<file path="src/rtl/signal_check_pkg.sv">
// Shared types and helpers for the padiwa test-pulse receive checker.
// Holds the FSM states, the edge-count encoding and the width-counter sizing rule.
package signal_check_pkg;

    localparam int NUM_CH    = 16;
    localparam int WIN_CNT_W = 8;

    typedef enum logic [1:0] {
        IDLE = 2'd0,
        WIN  = 2'd1,
        RPT  = 2'd2
    } state_e;

    // Edge count saturates at two; anything other than exactly one is an error.
    typedef enum logic [1:0] {
        EDGE_NONE  = 2'd0,
        EDGE_ONE   = 2'd1,
        EDGE_MULTI = 2'd2
    } edge_cnt_e;

    // Width counter must hold MAX_WIDTH+1 as its saturation value.
    function automatic int width_cnt_bits(input int max_width);
        return $clog2(max_width + 2);
    endfunction

    function automatic edge_cnt_e edge_inc(input edge_cnt_e cnt);
        return (cnt == EDGE_NONE) ? EDGE_ONE : EDGE_MULTI;
    endfunction

endpackage

</file>
<file path="src/rtl/signal_check_if.sv">
// Pulse/trigger inputs and result/readout outputs of the signal checker.
// The stimulus side uses the master modport, the checker the slave modport.
interface signal_check_if #(
    parameter int CNT_W = 16
);
    import signal_check_pkg::*;

    logic [NUM_CH-1:0] pulse_in;
    logic              trig_in;
    logic              clear_counts;
    logic              event_done;
    logic              event_ok;
    logic [NUM_CH-1:0] ch_err;
    logic [NUM_CH-1:0] stray;
    logic [CNT_W-1:0]  event_count;
    logic [CNT_W-1:0]  err_count;

    modport master (
        output pulse_in, trig_in, clear_counts,
        input  event_done, event_ok, ch_err, stray, event_count, err_count
    );

    modport slave (
        input  pulse_in, trig_in, clear_counts,
        output event_done, event_ok, ch_err, stray, event_count, err_count
    );

endinterface

</file>
<file path="src/rtl/signal_check_ch.sv">
// One channel's pulse checker: edge count, pulse width and stray-edge detection.
// The error output is a plain function of the state and is sampled by the top in RPT.
module signal_check_ch
    import signal_check_pkg::*;
#(
    parameter int MIN_WIDTH = 3,
    parameter int MAX_WIDTH = 6
) (
    input  logic clk,
    input  logic reset,
    input  logic rise,
    input  logic fall,
    input  logic level,
    input  logic start,
    input  logic in_win,
    input  logic idle,
    input  logic clear,
    output logic err,
    output logic stray
);

    localparam int WID_W = width_cnt_bits(MAX_WIDTH);
    localparam logic [WID_W-1:0] W_SAT = WID_W'(MAX_WIDTH + 1);
    localparam logic [WID_W-1:0] W_MIN = WID_W'(MIN_WIDTH);
    localparam logic [WID_W-1:0] W_MAX = WID_W'(MAX_WIDTH);

    logic [WID_W-1:0] width_cnt;
    logic [WID_W-1:0] width_lat;
    edge_cnt_e        edge_cnt;

    always_ff @(posedge clk or posedge reset) begin
        if (reset) begin
            width_cnt <= '0;
            width_lat <= '0;
            edge_cnt  <= EDGE_NONE;
            stray     <= 1'b0;
        end else begin
            // On the fall cycle width_cnt still holds the number of high cycles.
            if (level) begin
                width_cnt <= (width_cnt == W_SAT) ? W_SAT : width_cnt + 1'b1;
            end else begin
                width_cnt <= '0;
            end

            if (start) begin
                edge_cnt  <= rise ? EDGE_ONE : EDGE_NONE;
                width_lat <= '0;
            end else if (in_win) begin
                if (rise) edge_cnt <= edge_inc(edge_cnt);
                if (fall) width_lat <= width_cnt;
            end

            if (clear) begin
                stray <= 1'b0;
            end else if (idle && rise) begin
                stray <= 1'b1;
            end
        end
    end

    // In RPT a non-zero width_cnt means the line was still high in the last window cycle.
    assign err = (edge_cnt != EDGE_ONE) || (width_lat < W_MIN) ||
                 (width_lat > W_MAX) || (width_cnt != '0);

endmodule

</file>
<file path="src/rtl/signal_check_x16.sv">
// Receive-side checker for the 16-channel padiwa test-pulse pattern and its trigger.
// Synchronises all lines, runs the window FSM and keeps saturating readout counters.
module signal_check_x16
    import signal_check_pkg::*;
#(
    parameter int WINDOW    = 16,
    parameter int MIN_WIDTH = 3,
    parameter int MAX_WIDTH = 6,
    parameter int CNT_W     = 16
) (
    input logic           clk,
    input logic           reset,
    signal_check_if.slave bus
);

    localparam int TRIG = NUM_CH;
    // win_cnt starts at 0 in the first WIN cycle, which is window cycle 1.
    localparam logic [WIN_CNT_W-1:0] WIN_LAST = WIN_CNT_W'(WINDOW - 2);

    logic [NUM_CH:0]   sync1, sync2, sync3, rise_q;
    logic [NUM_CH-1:0] fall_q;
    logic [NUM_CH-1:0] err_vec, stray_vec;

    state_e                 state;
    logic [WIN_CNT_W-1:0]   win_cnt;
    logic                   event_done, event_ok;
    logic [NUM_CH-1:0]      ch_err;
    logic [CNT_W-1:0]       event_count, err_count;
    logic                   trig_rise, start, in_win, idle_open;

    // NOTE: every flop stage uses <= so each stage samples the previous one's old value;
    // blocking assignments here would collapse the synchroniser into a single flop.
    always_ff @(posedge clk or posedge reset) begin
        if (reset) begin
            sync1  <= '0;
            sync2  <= '0;
            sync3  <= '0;
            rise_q <= '0;
            fall_q <= '0;
        end else begin
            sync1  <= {bus.trig_in, bus.pulse_in};
            sync2  <= sync1;
            sync3  <= sync2;
            rise_q <= sync2 & ~sync3;
            fall_q <= ~sync2[NUM_CH-1:0] & sync3[NUM_CH-1:0];
        end
    end

    assign trig_rise = rise_q[TRIG];
    assign start     = (state == IDLE) && trig_rise;
    assign in_win    = (state == WIN);
    assign idle_open = (state == IDLE) && !trig_rise;

    for (genvar i = 0; i < NUM_CH; i++) begin : g_ch
        signal_check_ch #(
            .MIN_WIDTH (MIN_WIDTH),
            .MAX_WIDTH (MAX_WIDTH)
        ) u_ch (
            .clk    (clk),
            .reset  (reset),
            .rise   (rise_q[i]),
            .fall   (fall_q[i]),
            .level  (sync3[i]),
            .start  (start),
            .in_win (in_win),
            .idle   (idle_open),
            .clear  (bus.clear_counts),
            .err    (err_vec[i]),
            .stray  (stray_vec[i])
        );
    end

    always_ff @(posedge clk or posedge reset) begin
        if (reset) begin
            state      <= IDLE;
            win_cnt    <= '0;
            event_done <= 1'b0;
            event_ok   <= 1'b0;
            ch_err     <= '0;
        end else begin
            event_done <= 1'b0;
            case (state)
                IDLE: begin
                    if (trig_rise) begin
                        state   <= WIN;
                        win_cnt <= '0;
                    end
                end
                WIN: begin
                    win_cnt <= win_cnt + 1'b1;
                    if (win_cnt == WIN_LAST) begin
                        state      <= RPT;
                        event_done <= 1'b1;
                    end
                end
                RPT: begin
                    state    <= IDLE;
                    ch_err   <= err_vec;
                    event_ok <= ~|err_vec;
                end
                default: state <= IDLE;
            endcase
        end
    end

    // Clear takes priority over an RPT update landing on the same edge.
    always_ff @(posedge clk or posedge reset) begin
        if (reset) begin
            event_count <= '0;
            err_count   <= '0;
        end else if (bus.clear_counts) begin
            event_count <= '0;
            err_count   <= '0;
        end else if (state == RPT) begin
            if (event_count != '1) event_count <= event_count + 1'b1;
            if ((|err_vec) && (err_count != '1)) err_count <= err_count + 1'b1;
        end
    end

    assign bus.event_done  = event_done;
    assign bus.event_ok    = event_ok;
    assign bus.ch_err      = ch_err;
    assign bus.stray       = stray_vec;
    assign bus.event_count = event_count;
    assign bus.err_count   = err_count;

endmodule

</file>
<file path="src/flat_wrapper.sv">
// flat-port wrapper written by rule: the top's interface ports become plain ports
module signal_check_x16_flat import signal_check_pkg::*;
#(
    parameter int WINDOW    = 16,
    parameter int MIN_WIDTH = 3,
    parameter int MAX_WIDTH = 6,
    parameter int CNT_W     = 16
)
  (clk, reset, bus_pulse_in, bus_trig_in, bus_clear_counts, bus_event_done, bus_event_ok, bus_ch_err, bus_stray, bus_event_count, bus_err_count);
  signal_check_if #(.CNT_W(CNT_W)) bus_i ();
  input logic clk;
  input logic reset;
  input wire logic [$bits(bus_i.pulse_in)-1:0] bus_pulse_in;
  input wire logic [$bits(bus_i.trig_in)-1:0] bus_trig_in;
  input wire logic [$bits(bus_i.clear_counts)-1:0] bus_clear_counts;
  output wire logic [$bits(bus_i.event_done)-1:0] bus_event_done;
  output wire logic [$bits(bus_i.event_ok)-1:0] bus_event_ok;
  output wire logic [$bits(bus_i.ch_err)-1:0] bus_ch_err;
  output wire logic [$bits(bus_i.stray)-1:0] bus_stray;
  output wire logic [$bits(bus_i.event_count)-1:0] bus_event_count;
  output wire logic [$bits(bus_i.err_count)-1:0] bus_err_count;
  assign bus_i.pulse_in = bus_pulse_in;
  assign bus_i.trig_in = bus_trig_in;
  assign bus_i.clear_counts = bus_clear_counts;
  assign bus_event_done = bus_i.event_done;
  assign bus_event_ok = bus_i.event_ok;
  assign bus_ch_err = bus_i.ch_err;
  assign bus_stray = bus_i.stray;
  assign bus_event_count = bus_i.event_count;
  assign bus_err_count = bus_i.err_count;
  signal_check_x16 #(.WINDOW(WINDOW), .MIN_WIDTH(MIN_WIDTH), .MAX_WIDTH(MAX_WIDTH), .CNT_W(CNT_W)) u_core (.clk(clk), .reset(reset), .bus(bus_i));
endmodule
</file>
<file path="config.mk">
export PLATFORM = ihp-sg13g2
export DESIGN_NAME = signal_check_x16_flat
export DESIGN_NICKNAME = d
export VERILOG_FILES = /design/src/rtl/signal_check_pkg.sv /design/src/rtl/signal_check_if.sv /design/src/rtl/signal_check_ch.sv /design/src/rtl/signal_check_x16.sv /design/src/flat_wrapper.sv
export SDC_FILE = /design/constraint.sdc
export NUM_CORES = 1
export LEC_CHECK = 0
export BUFFER_PORTS_ARGS = -buffer_cell sg13g2_buf_1
export CAP_MARGIN = 20
export CORE_UTILIZATION = 30
export DETAILED_ROUTE_END_ITERATION = 8
export GPL_TIMING_DRIVEN = 1
export PLACE_DENSITY = 0.45
export RECOVER_POWER = 50
export SETUP_SLACK_MARGIN = 0.4
export SLEW_MARGIN = 20
export SYNTH_ARGS = -nofsm -noshare
export SYNTH_HDL_FRONTEND = slang
export SYNTH_SLANG_ARGS = --single-unit
</file>
<file path="constraint.sdc">
create_clock -name clk -period 5.9 [get_ports clk]
set_input_delay 0 -clock clk [delete_from_list [all_inputs] [get_ports clk]]
set_output_delay 0 -clock clk [all_outputs]
set_load 0.01 [all_outputs]
</file>
After elaboration in Yosys (flattened, before gate mapping)
Index checks and enable logic that the tools add are counted.

word-level totals
  flip-flop bits (word level) = 288
  input port bits = 20
  output and inout bits = 66
  word-level logic and storage cells = 567

operators by class
  add/subtract/negate cells = 19
  $lt $le $gt $ge = 32
  eq/ne operators = 39
  multiplexer cells = 205
  bitwise operators = 4
  reduce and logical (&&, ||, !) cells = 192

operator list
  cell                                                                           number
  3-bit 2-to-1 mux                                                               80
  2-bit 2-to-1 mux                                                               66
  2-bit nonzero test                                                             53
  16-bit 2-to-1 mux                                                              6
  2-bit AND reduction                                                            36
  1-bit 2-to-1 mux                                                               50
  3-bit by 1-bit adder with 3-bit output (second input constant)                 16
  3-bit == test (second input constant)                                          16
  3-bit greater-than comparator (second input constant)                          16
  1-bit logical OR                                                               48
  3-bit by 2-bit less-than comparator with 1-bit output (second input constant)  16
  3-bit nonzero test                                                             16
  2-bit by 1-bit inequality test with 1-bit output (second input constant)       18
  2-bit logical NOT                                                              17
  16-bit by 1-bit adder with 16-bit output (second input constant)               2
  16-bit inequality test (second input constant)                                 2
  1-bit logical AND                                                              19
  17-bit AND                                                                     1
  17-bit NOT                                                                     1
  16-bit AND                                                                     1
  16-bit NOT                                                                     1
  8-bit case mux with 2 select lines                                             1
  16-bit OR reduction                                                            1
  8-bit by 1-bit adder with 8-bit output (second input constant)                 1
  other kinds (6)                                                                7

Longest topological paths before layout
Gate-level depths: netlist of the first run.

  depth in word-level cells = 9
  mapped depth = 9
  depth with buffers taken out = 7

Modules after synthesis
From an unflattened synthesis of the first run, not the netlist that was laid out.

second synthesis, totals
  cells, all modules = 1099
  area, all modules = 21469.7 sq um

by module, submodules not included
  module                                      times used  cells an instance  area each (sq um)  seq. area each (sq um)
  signal_check_ch (u_core.g_ch[10].u_ch ...)  15          44                 740.3              440.9
  signal_check_x16                            1           395                9632.6             7054.4
  signal_check_ch (u_core.g_ch[0].u_ch)       1           44                 733.0              440.9

Worst setup path before layout of the first run
OpenSTA, ideal clock, no wires.

  kind = flip-flop to flip-flop
  from = register u_core.err_count[0] (netlist: u_core.bus.err_count[0])
  to = register u_core.err_count[11] (netlist: u_core.bus.err_count[11])
  setup time = 0.124 ns
  arrival = 1.244 ns
  required time = 5.776 ns
  setup slack = 4.532 ns
  cell stages (with the launch flop) = 9
  path buffers = 1
  period minus slack after synthesis = 1.368 ns
  path through = dfrbpq_1 -> and4_2 -> and3_2 -> nand4_1 -> buf_4 -> nor2b_2 -> nand4_1 -> or3_1 -> a21oi_2

between the ends
  cells in the longest elaborated chain, start to end = 4
  elaborated cells between the ends (all ways) = 8
  those cells by class = add/sub (1); eq/ne (1); mux (3); reduce/logical (3)

ends and longest elaborated chain
  what                                                                                line                     source
  from (decl)                                                                         signal_check_x16.sv:28   logic [CNT_W-1:0] event_count, err_count;
  from (signal assigned)                                                              signal_check_x16.sv:116  if ((|err_vec) && (err_count != '1)) err_count <= err_count + 1'b1;
  16-bit by 1-bit adder with 16-bit output or 16-bit inequality test (tied branches)  signal_check_x16.sv:116
  16-bit 2-to-1 mux or 1-bit logical AND (tied branches)                              signal_check_x16.sv:116
  16-bit 2-to-1 mux or 2-bit nonzero test (tied branches)                             n/a
  16-bit 2-to-1 mux or 2-bit AND reduction (tied branches)                            n/a

Parallel ways exist; a longest one is shown, timed or not. The select of a mux whose other input is x is not followed.
A chain may end at the register's enable or synchronous reset.

Worst setup path in the final report of the first run
  from = register u_core.g_ch[12].u_ch.width_cnt[1]
  to = register u_core.err_count[14] (netlist: u_core.bus.err_count[14])

between the ends
  cells in the longest elaborated chain, start to end = 6

ends and longest elaborated chain
  what                           line                     source
  from (decl)                    signal_check_ch.sv:27    logic [WID_W-1:0] width_cnt;
  from (signal assigned)         signal_check_ch.sv:40    width_cnt <= (width_cnt == W_SAT) ? W_SAT : width_cnt + 1'b1;
  3-bit nonzero test             signal_check_ch.sv:63    (width_lat > W_MAX) || (width_cnt != '0);
  1-bit logical OR               signal_check_ch.sv:63
  16-bit OR reduction            signal_check_x16.sv:116
  1-bit logical AND              signal_check_x16.sv:116
  2-bit nonzero test (no line)   n/a
  2-bit AND reduction (no line)  n/a

Every way passes these cells.

==> impl_metrics.env, run 1 <==
export IMPL_vias_per_cell=6.19
export IMPL_cp_max_fo=8
export IMPL_clkTransAtPathRegs_ps=30
export IMPL_drv_cap=0
export IMPL_p_leak_nw=3040
export IMPL_cp_data_required_time_ps=6070
export IMPL_fin_crit_ps=1860
export IMPL_drt_iter0_markers=310
export IMPL_final_cell_mix="288 x dfrbpq_1, 171 x buf_1, 107 x inv_1"
export IMPL_antenna_cells=0
export IMPL_drive_gt1_share_pct=5.44
export IMPL_top_layer="Metal4"
export IMPL_finalNonFillerCells=1269
export IMPL_hold_viol=0
export IMPL_finalSetupTns_ps=0
export IMPL_max_stage_delay_ps=390
export IMPL_p_per_area_nw_per_um2=218
export IMPL_cts_max_level=3
export IMPL_yosysSeqAreaShare_pct=65.6
export IMPL_final_common_cell="dfrbpq_1"
export IMPL_switching_share_pct=18.7
export IMPL_place_hpwl_microns=26700
export IMPL_worst_pin_slew_ps=589
export IMPL_post_cts_resized=0
export IMPL_wl_metal4_microns=243
export IMPL_finalSetupViolations=0
export IMPL_power_share_clock_pct=31.1
export IMPL_yosys_warnings=1
export IMPL_rows=70
export IMPL_multi_input_area_sq_um=6170
export IMPL_gp_congestion=0.479
export IMPL_hold_class="input pin to async pin"
export IMPL_cts_root_buf="buf_8"
export IMPL_ys_ff_latch=288
export IMPL_initial_core_util_pct=30.4
export IMPL_fin_crit_sh_pct=31.5
export IMPL_rsz0062_at_grt="false"
export IMPL_dr_pass1_iters=4
export IMPL_syn_area_sq_um=21500
export IMPL_postCtsSetupRepairBufs=0
export IMPL_synthCells=1106
export IMPL_peakVddDrop_mv=2.64
export IMPL_area_delta_synth_final_pct=13.6
export IMPL_placement_io_buffers=85
export IMPL_cts_buffers_inserted=45
export IMPL_nWellTaps=0
export IMPL_pin_count=86
export IMPL_seqCellArea_sq_um=14100
export IMPL_post_route_util_pct=34.5
export IMPL_die_w_microns=303
export IMPL_path_common_cell="nor4_2"
export IMPL_core_area_sq_um=70700
export IMPL_arrival_ps=2020
export IMPL_pwr_share_comb_pct=8.7
export IMPL_fill_cells=4430
export IMPL_grt_ovfl_total=0
export IMPL_fin_worst_skew_ps=5.27
export IMPL_maxSlewViolCount=0
export IMPL_start_kind="flop"
export IMPL_ant_nets=0
export IMPL_syn_avg_cell_area_sq_um=19.4
export IMPL_die_area_sq_um=91600
export IMPL_clk_latency_ps=300
export IMPL_wire_per_inst_microns=28.1
export IMPL_slew_limit_headroom_pct=76.5
export IMPL_die_height_microns=303
export IMPL_vias=7857
export IMPL_fmax_mhz=539
export IMPL_grt_max_degree=9
export IMPL_outcome="finished clean"
export IMPL_crit_type="flop to flop"
export IMPL_totalWireLength_microns=35700
export IMPL_end_kind="flop"
export IMPL_synth_fp_nets=1126
export IMPL_metal2Wirelength_microns=18600
export IMPL_antenna_found_initial=0
export IMPL_grt_pass1_wl_microns=56900
export IMPL_clock_sinks=288
export IMPL_p_int_w=0.00433
export IMPL_crit_slowest_cell="nor4_2"
export IMPL_fanout_violations=0
export IMPL_cts_tree="built"
export IMPL_drcViolationCount=0
export IMPL_ys_types=37
export IMPL_seqPwrFrac_pct=60.2
export IMPL_switchingPower_w=0.000998
export IMPL_grt_pass1_vias=8420
export IMPL_crit_chain="or2_1 > nor4_2 > nand4_1 > nor4_2 > buf_1 > or3_1 > a221oi_1"
export IMPL_wl_metal3_microns=16900
export IMPL_nets=1287
export IMPL_grt_usage_pct=5.12
export IMPL_dpl_cell_count=1202
export IMPL_clk_path_buf_depth=3
[timing repair]
action / 4_1_cts / 5_1_grt
endpoints found under the hold margin: 20 / 0
hold buffers: 18 / 0
endpoints found under the setup margin: 0 / 0
[cell families (layout without fill, tap and decap cells)]
| group | after synthesis | after routing | share of synthesized area [%] |
|---|---|---|---|
| flops | 288 | 288 | 65.6 |
| simple gates | 380 | 380 | 16.2 |
| compound gates | 215 | 215 | 9.58 |
| xor+xnor | 31 | 31 | 2.09 |
| buf+inv | 182 | 345 | 5.68 |
| mux | 10 | 10 | 0.844 |
[layer usage]
metal,global-route usage [%],up-vias
Metal1,-,4241
Metal2,12.0,3579
Metal3,8.74,37
Metal4,0,0
Metal5,0,-
[sequential cells by signal (all words and copies together), names as in the netlist, 2 cells and up]
signal / flops
u_core.bus.ch_err: 16
u_core.bus.err_count: 16
u_core.bus.event_count: 16
u_core.fall_q: 16
u_core.g_ch.u_ch.edge_cnt: 32
u_core.g_ch.u_ch.stray: 16
u_core.g_ch.u_ch.width_cnt: 48
u_core.g_ch.u_ch.width_lat: 48
u_core.rise_q: 17
u_core.state: 2
u_core.sync1: 17
u_core.sync2: 17
u_core.sync3: 17
u_core.win_cnt: 8
[worst paths after layout]
kind	startpoint	to	slack, ps	cells after the start
setup / recovery	u_core.g_ch[12].u_ch.width_cnt[1]	u_core.bus.err_count[14]	4040	7
hold / removal	reset	u_core.g_ch[10].u_ch.edge_cnt[1]	100	2
setup reg to reg	u_core.g_ch[12].u_ch.width_cnt[1]	u_core.bus.err_count[14]	4040	7
hold reg to reg	u_core.sync1[2]	u_core.sync2[2]	190	0
max in group asynchronous	reset	u_core.bus.event_count[6]	4420	8
min in group clk	bus_pulse_in[10]	u_core.sync1[10]	150	2
[stage by stage]
| stage | cell area (sq um) | total power, W | hold WS [ps] | setup slack (ps) |
|---|---|---|---|---|
| after CTS | 24400 | 0.00538 | 92.6 | 3910 |
| after global routing | 24400 | 0.00553 | 95.1 | 3770 |
| after detailed placement | 22100 | 0.00370 | 83.8 | 3930 |
| final | 24400 | 0.00533 | 101 | 4040 |
| after global placement | 22100 | 0.00370 | 85.6 | 3940 |
| after floorplan | 21500 | 0.00356 | 32.2 | 833 |
[synthesized netlist by cell type]
| cell | instances | area share (%) |
|---|---|---|
| and4_2 | 1 | 0.076 |
| and3_1 | 13 | 0.77 |
| nor3_2 | 1 | 0.076 |
| a21oi_1 | 78 | 3.3 |
| inv_1 | 107 | 2.7 |
| buf_1 | 63 | 2.1 |
| a21o_1 | 2 | 0.12 |
| buf_4 | 4 | 0.27 |
| dfrbpq_1 | 288 | 66 |
| or3_1 | 5 | 0.30 |
| nand2b_1 | 9 | 0.38 |
| nand2_1 | 70 | 2.4 |
| or2_1 | 11 | 0.46 |
| xor2_1 | 19 | 1.3 |
| buf_2 | 6 | 0.25 |
| nor2b_1 | 32 | 1.4 |
| and2_1 | 27 | 1.1 |
| nand3_1 | 34 | 1.4 |
| a221oi_1 | 1 | 0.068 |
| nand4_1 | 13 | 0.66 |
| nor2b_2 | 2 | 0.12 |
| a21oi_2 | 2 | 0.14 |
| nor3_1 | 23 | 0.97 |
| xnor2_1 | 12 | 0.81 |
| o21ai_1 | 84 | 3.5 |
| nor4_1 | 10 | 0.51 |
| mux2_1 | 10 | 0.84 |
| nor4_2 | 11 | 1.1 |
| or4_1 | 2 | 0.14 |
| nor2_1 | 101 | 3.4 |
| buf_8 | 1 | 0.11 |
| and3_2 | 2 | 0.12 |
| buf_16 | 1 | 0.21 |
| a22oi_1 | 48 | 2.4 |
| nor2_2 | 1 | 0.051 |
| and4_1 | 3 | 0.20 |
| nand3b_1 | 9 | 0.53 |
[layout make-up]
cell class	count	area share (%)
clock buffer	49	8.30
multi-input combinational	636	25.3
sequential	288	57.8
inverter	107	2.39
timing repair buffer	189	6.29
[power by group through the flow]
stage | combinational [W] | clock [W] | sequential, W
2_1_floorplan | 0.000340 | 0 | 0.00323
3_3_place_gp | 0.000465 | 0 | 0.00323
3_5_place_dp | 0.000469 | 0 | 0.00323
4_1_cts | 0.000477 | 0.00169 | 0.00321
5_1_grt | 0.000537 | 0.00176 | 0.00324
6_report | 0.000465 | 0.00166 | 0.00321
[critical path, delay by kind of cell (launching register included)]
family          cells  cell delay, ps
simple gates        5            1220
compound gates      1              70
flops               1             200
buf+inv             1             250
Note: power is estimated with default switching activity, not from simulation.
==> run 2: changes to the inputs <==
ABC_AREA = 1   (was not set)
PLACE_DENSITY = 0.46   (was 0.45)
clock period = 1.6 ns   (was 5.9 ns; I/O delays follow)
==> run 2 against run 1 <==
  * Cell area rose by 8.0%
  * Cell count rose by 18%
  * Global-route usage rose by 0.43 points
  * Synthesized area rose by 0.26%
  * Utilization rose by 2.8 points
  * Highest routed layer unchanged
  * Largest power group unchanged
  * Worst setup slack got worse by 4000 ps
  * Maximum frequency rose by 18%
  * Sequential power rose to 3.6 times the previous value
  * Clock skew rose by 1.6 ps
  * Via count rose by 12%
  * First-iteration DRC count rose by 4.8%
==> impl_metrics.env, run 2 <==
export IMPL_peakVddDrop_mv=21.8
export IMPL_drcViolationCount=0
export IMPL_multi_input_area_sq_um=6490
export IMPL_dr_pass1_iters=4
export IMPL_synth_top_area_cell="dfrbpq_1"
export IMPL_grt_max_degree=9
export IMPL_arrival_ps=1760
export IMPL_finalSetupViolations=0
export IMPL_syn_area_sq_um=21600
export IMPL_cts_root_buf="buf_8"
export IMPL_synthTopCellsByCount="288 x dfrbpq_1, 136 x inv_1, 120 x nand3_1, 116 x nand2_1, 89 x nor2_1"
export IMPL_nets=1517
export IMPL_clkTransAtPathRegs_ps=30
export IMPL_yosys_warnings=1
export IMPL_syn_avg_cell_area_sq_um=18.7
export IMPL_seqCellArea_sq_um=14100
export IMPL_p_per_area_nw_per_um2=748
export IMPL_ys_types=27
export IMPL_die_height_microns=303
export IMPL_cts_tree="built"
export IMPL_drv_cap=0
export IMPL_crit_slowest_cell="dfrbpq_2"
export IMPL_post_synth_top_count_cell="dfrbpq_1"
export IMPL_core_area_sq_um=70700
export IMPL_ys_dominant_reg_cell="dfrbpq_1"
export IMPL_final_cell_mix="285 x buf_1, 274 x dfrbpq_1, 133 x inv_1"
export IMPL_cp_max_fo=2
export IMPL_cts_max_level=3
export IMPL_final_common_cell="buf_1"
export IMPL_initial_core_util_pct=30.5
export IMPL_power_share_clock_pct=31.0
export IMPL_wl_metal3_microns=16900
export IMPL_clk_path_buf_depth=3
export IMPL_placement_io_buffers=85
export IMPL_p_int_w=0.0160
export IMPL_rsz0062_at_grt="true"
export IMPL_switchingPower_w=0.00375
export IMPL_seqPwrFrac_pct=58.1
export IMPL_grt_ovfl_total=0
export IMPL_vias_per_cell=5.85
export IMPL_fill_cells=4430
export IMPL_clk_latency_ps=310
export IMPL_pwr_share_comb_pct=10.8
export IMPL_clock_sinks=288
export IMPL_grt_usage_pct=5.54
export IMPL_ys_ff_latch=288
export IMPL_grt_pass1_wl_microns=61400
export IMPL_hold_class="input pin to flop"
export IMPL_wl_metal4_microns=261
export IMPL_fmax_mhz=638
export IMPL_ant_nets=0
export IMPL_end_kind="flop"
export IMPL_yosysSeqAreaShare_pct=65.5
export IMPL_antenna_cells=0
export IMPL_worst_pin_slew_ps=291
export IMPL_rows=70
export IMPL_fin_crit_sh_pct=98.0
export IMPL_metal2Wirelength_microns=21600
export IMPL_grt_pass1_vias=9321
export IMPL_hold_viol=0
export IMPL_place_area_sq_um=23200
export IMPL_antenna_found_initial=0
export IMPL_largest_registers="u_core.g_ch.u_ch.width_cnt (48), u_core.g_ch.u_ch.width_lat (48), u_core.g_ch.u_ch.edge_cnt (32)"
export IMPL_die_w_microns=303
export IMPL_path_common_cell="buf_1"
export IMPL_start_kind="flop"
export IMPL_drive_gt1_share_pct=12.5
export IMPL_fin_crit_ps=1570
export IMPL_pin_count=86
export IMPL_area_delta_synth_final_pct=22.4
export IMPL_timing_rr_start="u_core.bus.event_count[2]"
export IMPL_maxSlewViolCount=0
export IMPL_place_hpwl_microns=28000
export IMPL_synth_fp_nets=1170
export IMPL_crit_path_start="u_core.bus.event_count[2]"
export IMPL_crit_chain="nand3_1 > nor2b_2 > buf_1 > buf_1 > buf_1 > buf_1 > buf_1 > buf_1 > buf_1 > buf_1 > buf_1 > buf_1 > buf_1 > buf_2 > nor2_2 > nor3_2 > nand2_2 > nand2_2"
export IMPL_synth_area_leaders="dfrbpq_1 65%, nand3_1 5.1%, nand2_1 3.9%"
export IMPL_hold_start="bus_pulse_in[5]"
export IMPL_nWellTaps=0
export IMPL_wire_per_inst_microns=25.9
export IMPL_die_area_sq_um=91800
export IMPL_totalWireLength_microns=38800
export IMPL_slew_limit_headroom_pct=88.4
export IMPL_final_cell_area_sq_um=26400
export IMPL_synthCells=1150
export IMPL_drt_iter0_markers=325
export IMPL_vias=8762
export IMPL_cts_buffers_inserted=45
export IMPL_synth_top_area_share_pct=65.5
export IMPL_crit_type="flop to flop"
export IMPL_cp_data_required_time_ps=1790
export IMPL_p_leak_nw=2920
export IMPL_max_stage_delay_ps=180
export IMPL_gp_congestion=0.466
export IMPL_hold_ws_ps=138
export IMPL_outcome="finished clean"
export IMPL_switching_share_pct=19.0
export IMPL_fanout_violations=0
export IMPL_fin_worst_skew_ps=6.87
==> run 2: cell types whose count changed after synthesis, moves of 24 or more <==
cell / before / now
a22oi_1: 48 / 1
and2_1: 27 / 3
inv_1: 107 / 136
nand2_1: 70 / 116
nand2_2: 0 / 26
nand3_1: 34 / 120
==> run 2: final cells by class <==
| type | count | area share (%) |
|---|---|---|
| Clock buffer | 49 | 7.68 |
| Timing Repair Buffer | 350 | 11.3 |
| Inverter | 136 | 2.85 |
| Multi-Input combinational cell | 676 | 24.6 |
| Sequential cell | 288 | 53.6 |
==> run 2: path summary, 6_finish.rpt <==
kind	slack, ps	end	cells after the start
min in group asynchronous	490	u_core.g_ch[8].u_ch.width_cnt[1]	3
worst min-delay path	140	u_core.sync1[5]	2
worst max register to register	30	u_core.bus.event_count[4]	18
worst max-delay path	30	u_core.bus.event_count[4]	18
max in group asynchronous	280	u_core.g_ch[14].u_ch.width_cnt[2]	6
worst min register to register	190	u_core.sync2[8]	0
==> run 2: worst max-delay path: cells and delay by family (launching register included) <==
family                 cells  cell delay, ps
buffers and inverters     12             850
and+or+nand+nor            6             430
DFF                        1             180
==> run 2: cell families after synthesis <==
logic type,Yosys count,synth area share [%]
mux,16,1.35
simple gates,454,18.2
buf+inv,186,5.46
flops,288,65.5
xor+xnor,22,1.48
compound gates,184,8.07
==> run 2: through the flow <==
| stage | std cells | setup WS (ps) | setup TNS [ps] | util [%] | power (W) |
|---|---|---|---|---|---|
| floorplan | 1150 | 14.2 | 0 | - | 0.0128 |
| global placement | 1363 | -161 | -2210 | 32.8 | 0.0136 |
| CTS | 1488 | 42.7 | 0 | 37.1 | 0.0199 |
| finish | 1499 | 31.4 | 0 | 37.3 | 0.0197 |
| global route | 1499 | -101 | -1920 | 37.3 | 0.0205 |
| detailed placement | 1365 | -188 | -2650 | 32.8 | 0.0136 |
==> run 2: what timing repair did <==
| action | 4_1_cts | 5_1_grt |
|---|---|---|
| pin swaps | 18 | 21 |
| setup buffers | 55 | 11 |
| hold endpoints to repair | 19 | 0 |
| endpoints found under the setup margin | 116 | 117 |
| hold buffers | 19 | 0 |
| resized for setup | 49 | 35 |
==> run 2: power groups by stage <==
stage          clock network (W)  logic [W]  registers [W]
3_3_place_gp                   0    0.00209         0.0115
5_1_grt                  0.00651    0.00243         0.0116
2_1_floorplan                  0    0.00133         0.0115
3_5_place_dp                   0    0.00210         0.0115
6_report                 0.00612    0.00214         0.0115
4_1_cts                  0.00625    0.00218         0.0115
==> run 2: routing by layer <==
metal	GRT usage (%)	vias up	share of wire [%]
Metal1	-	4724	-
Metal2	13.9	3967	56
Metal3	8.80	71	44
Metal4	0	0	0.67
Metal5	0	-	0
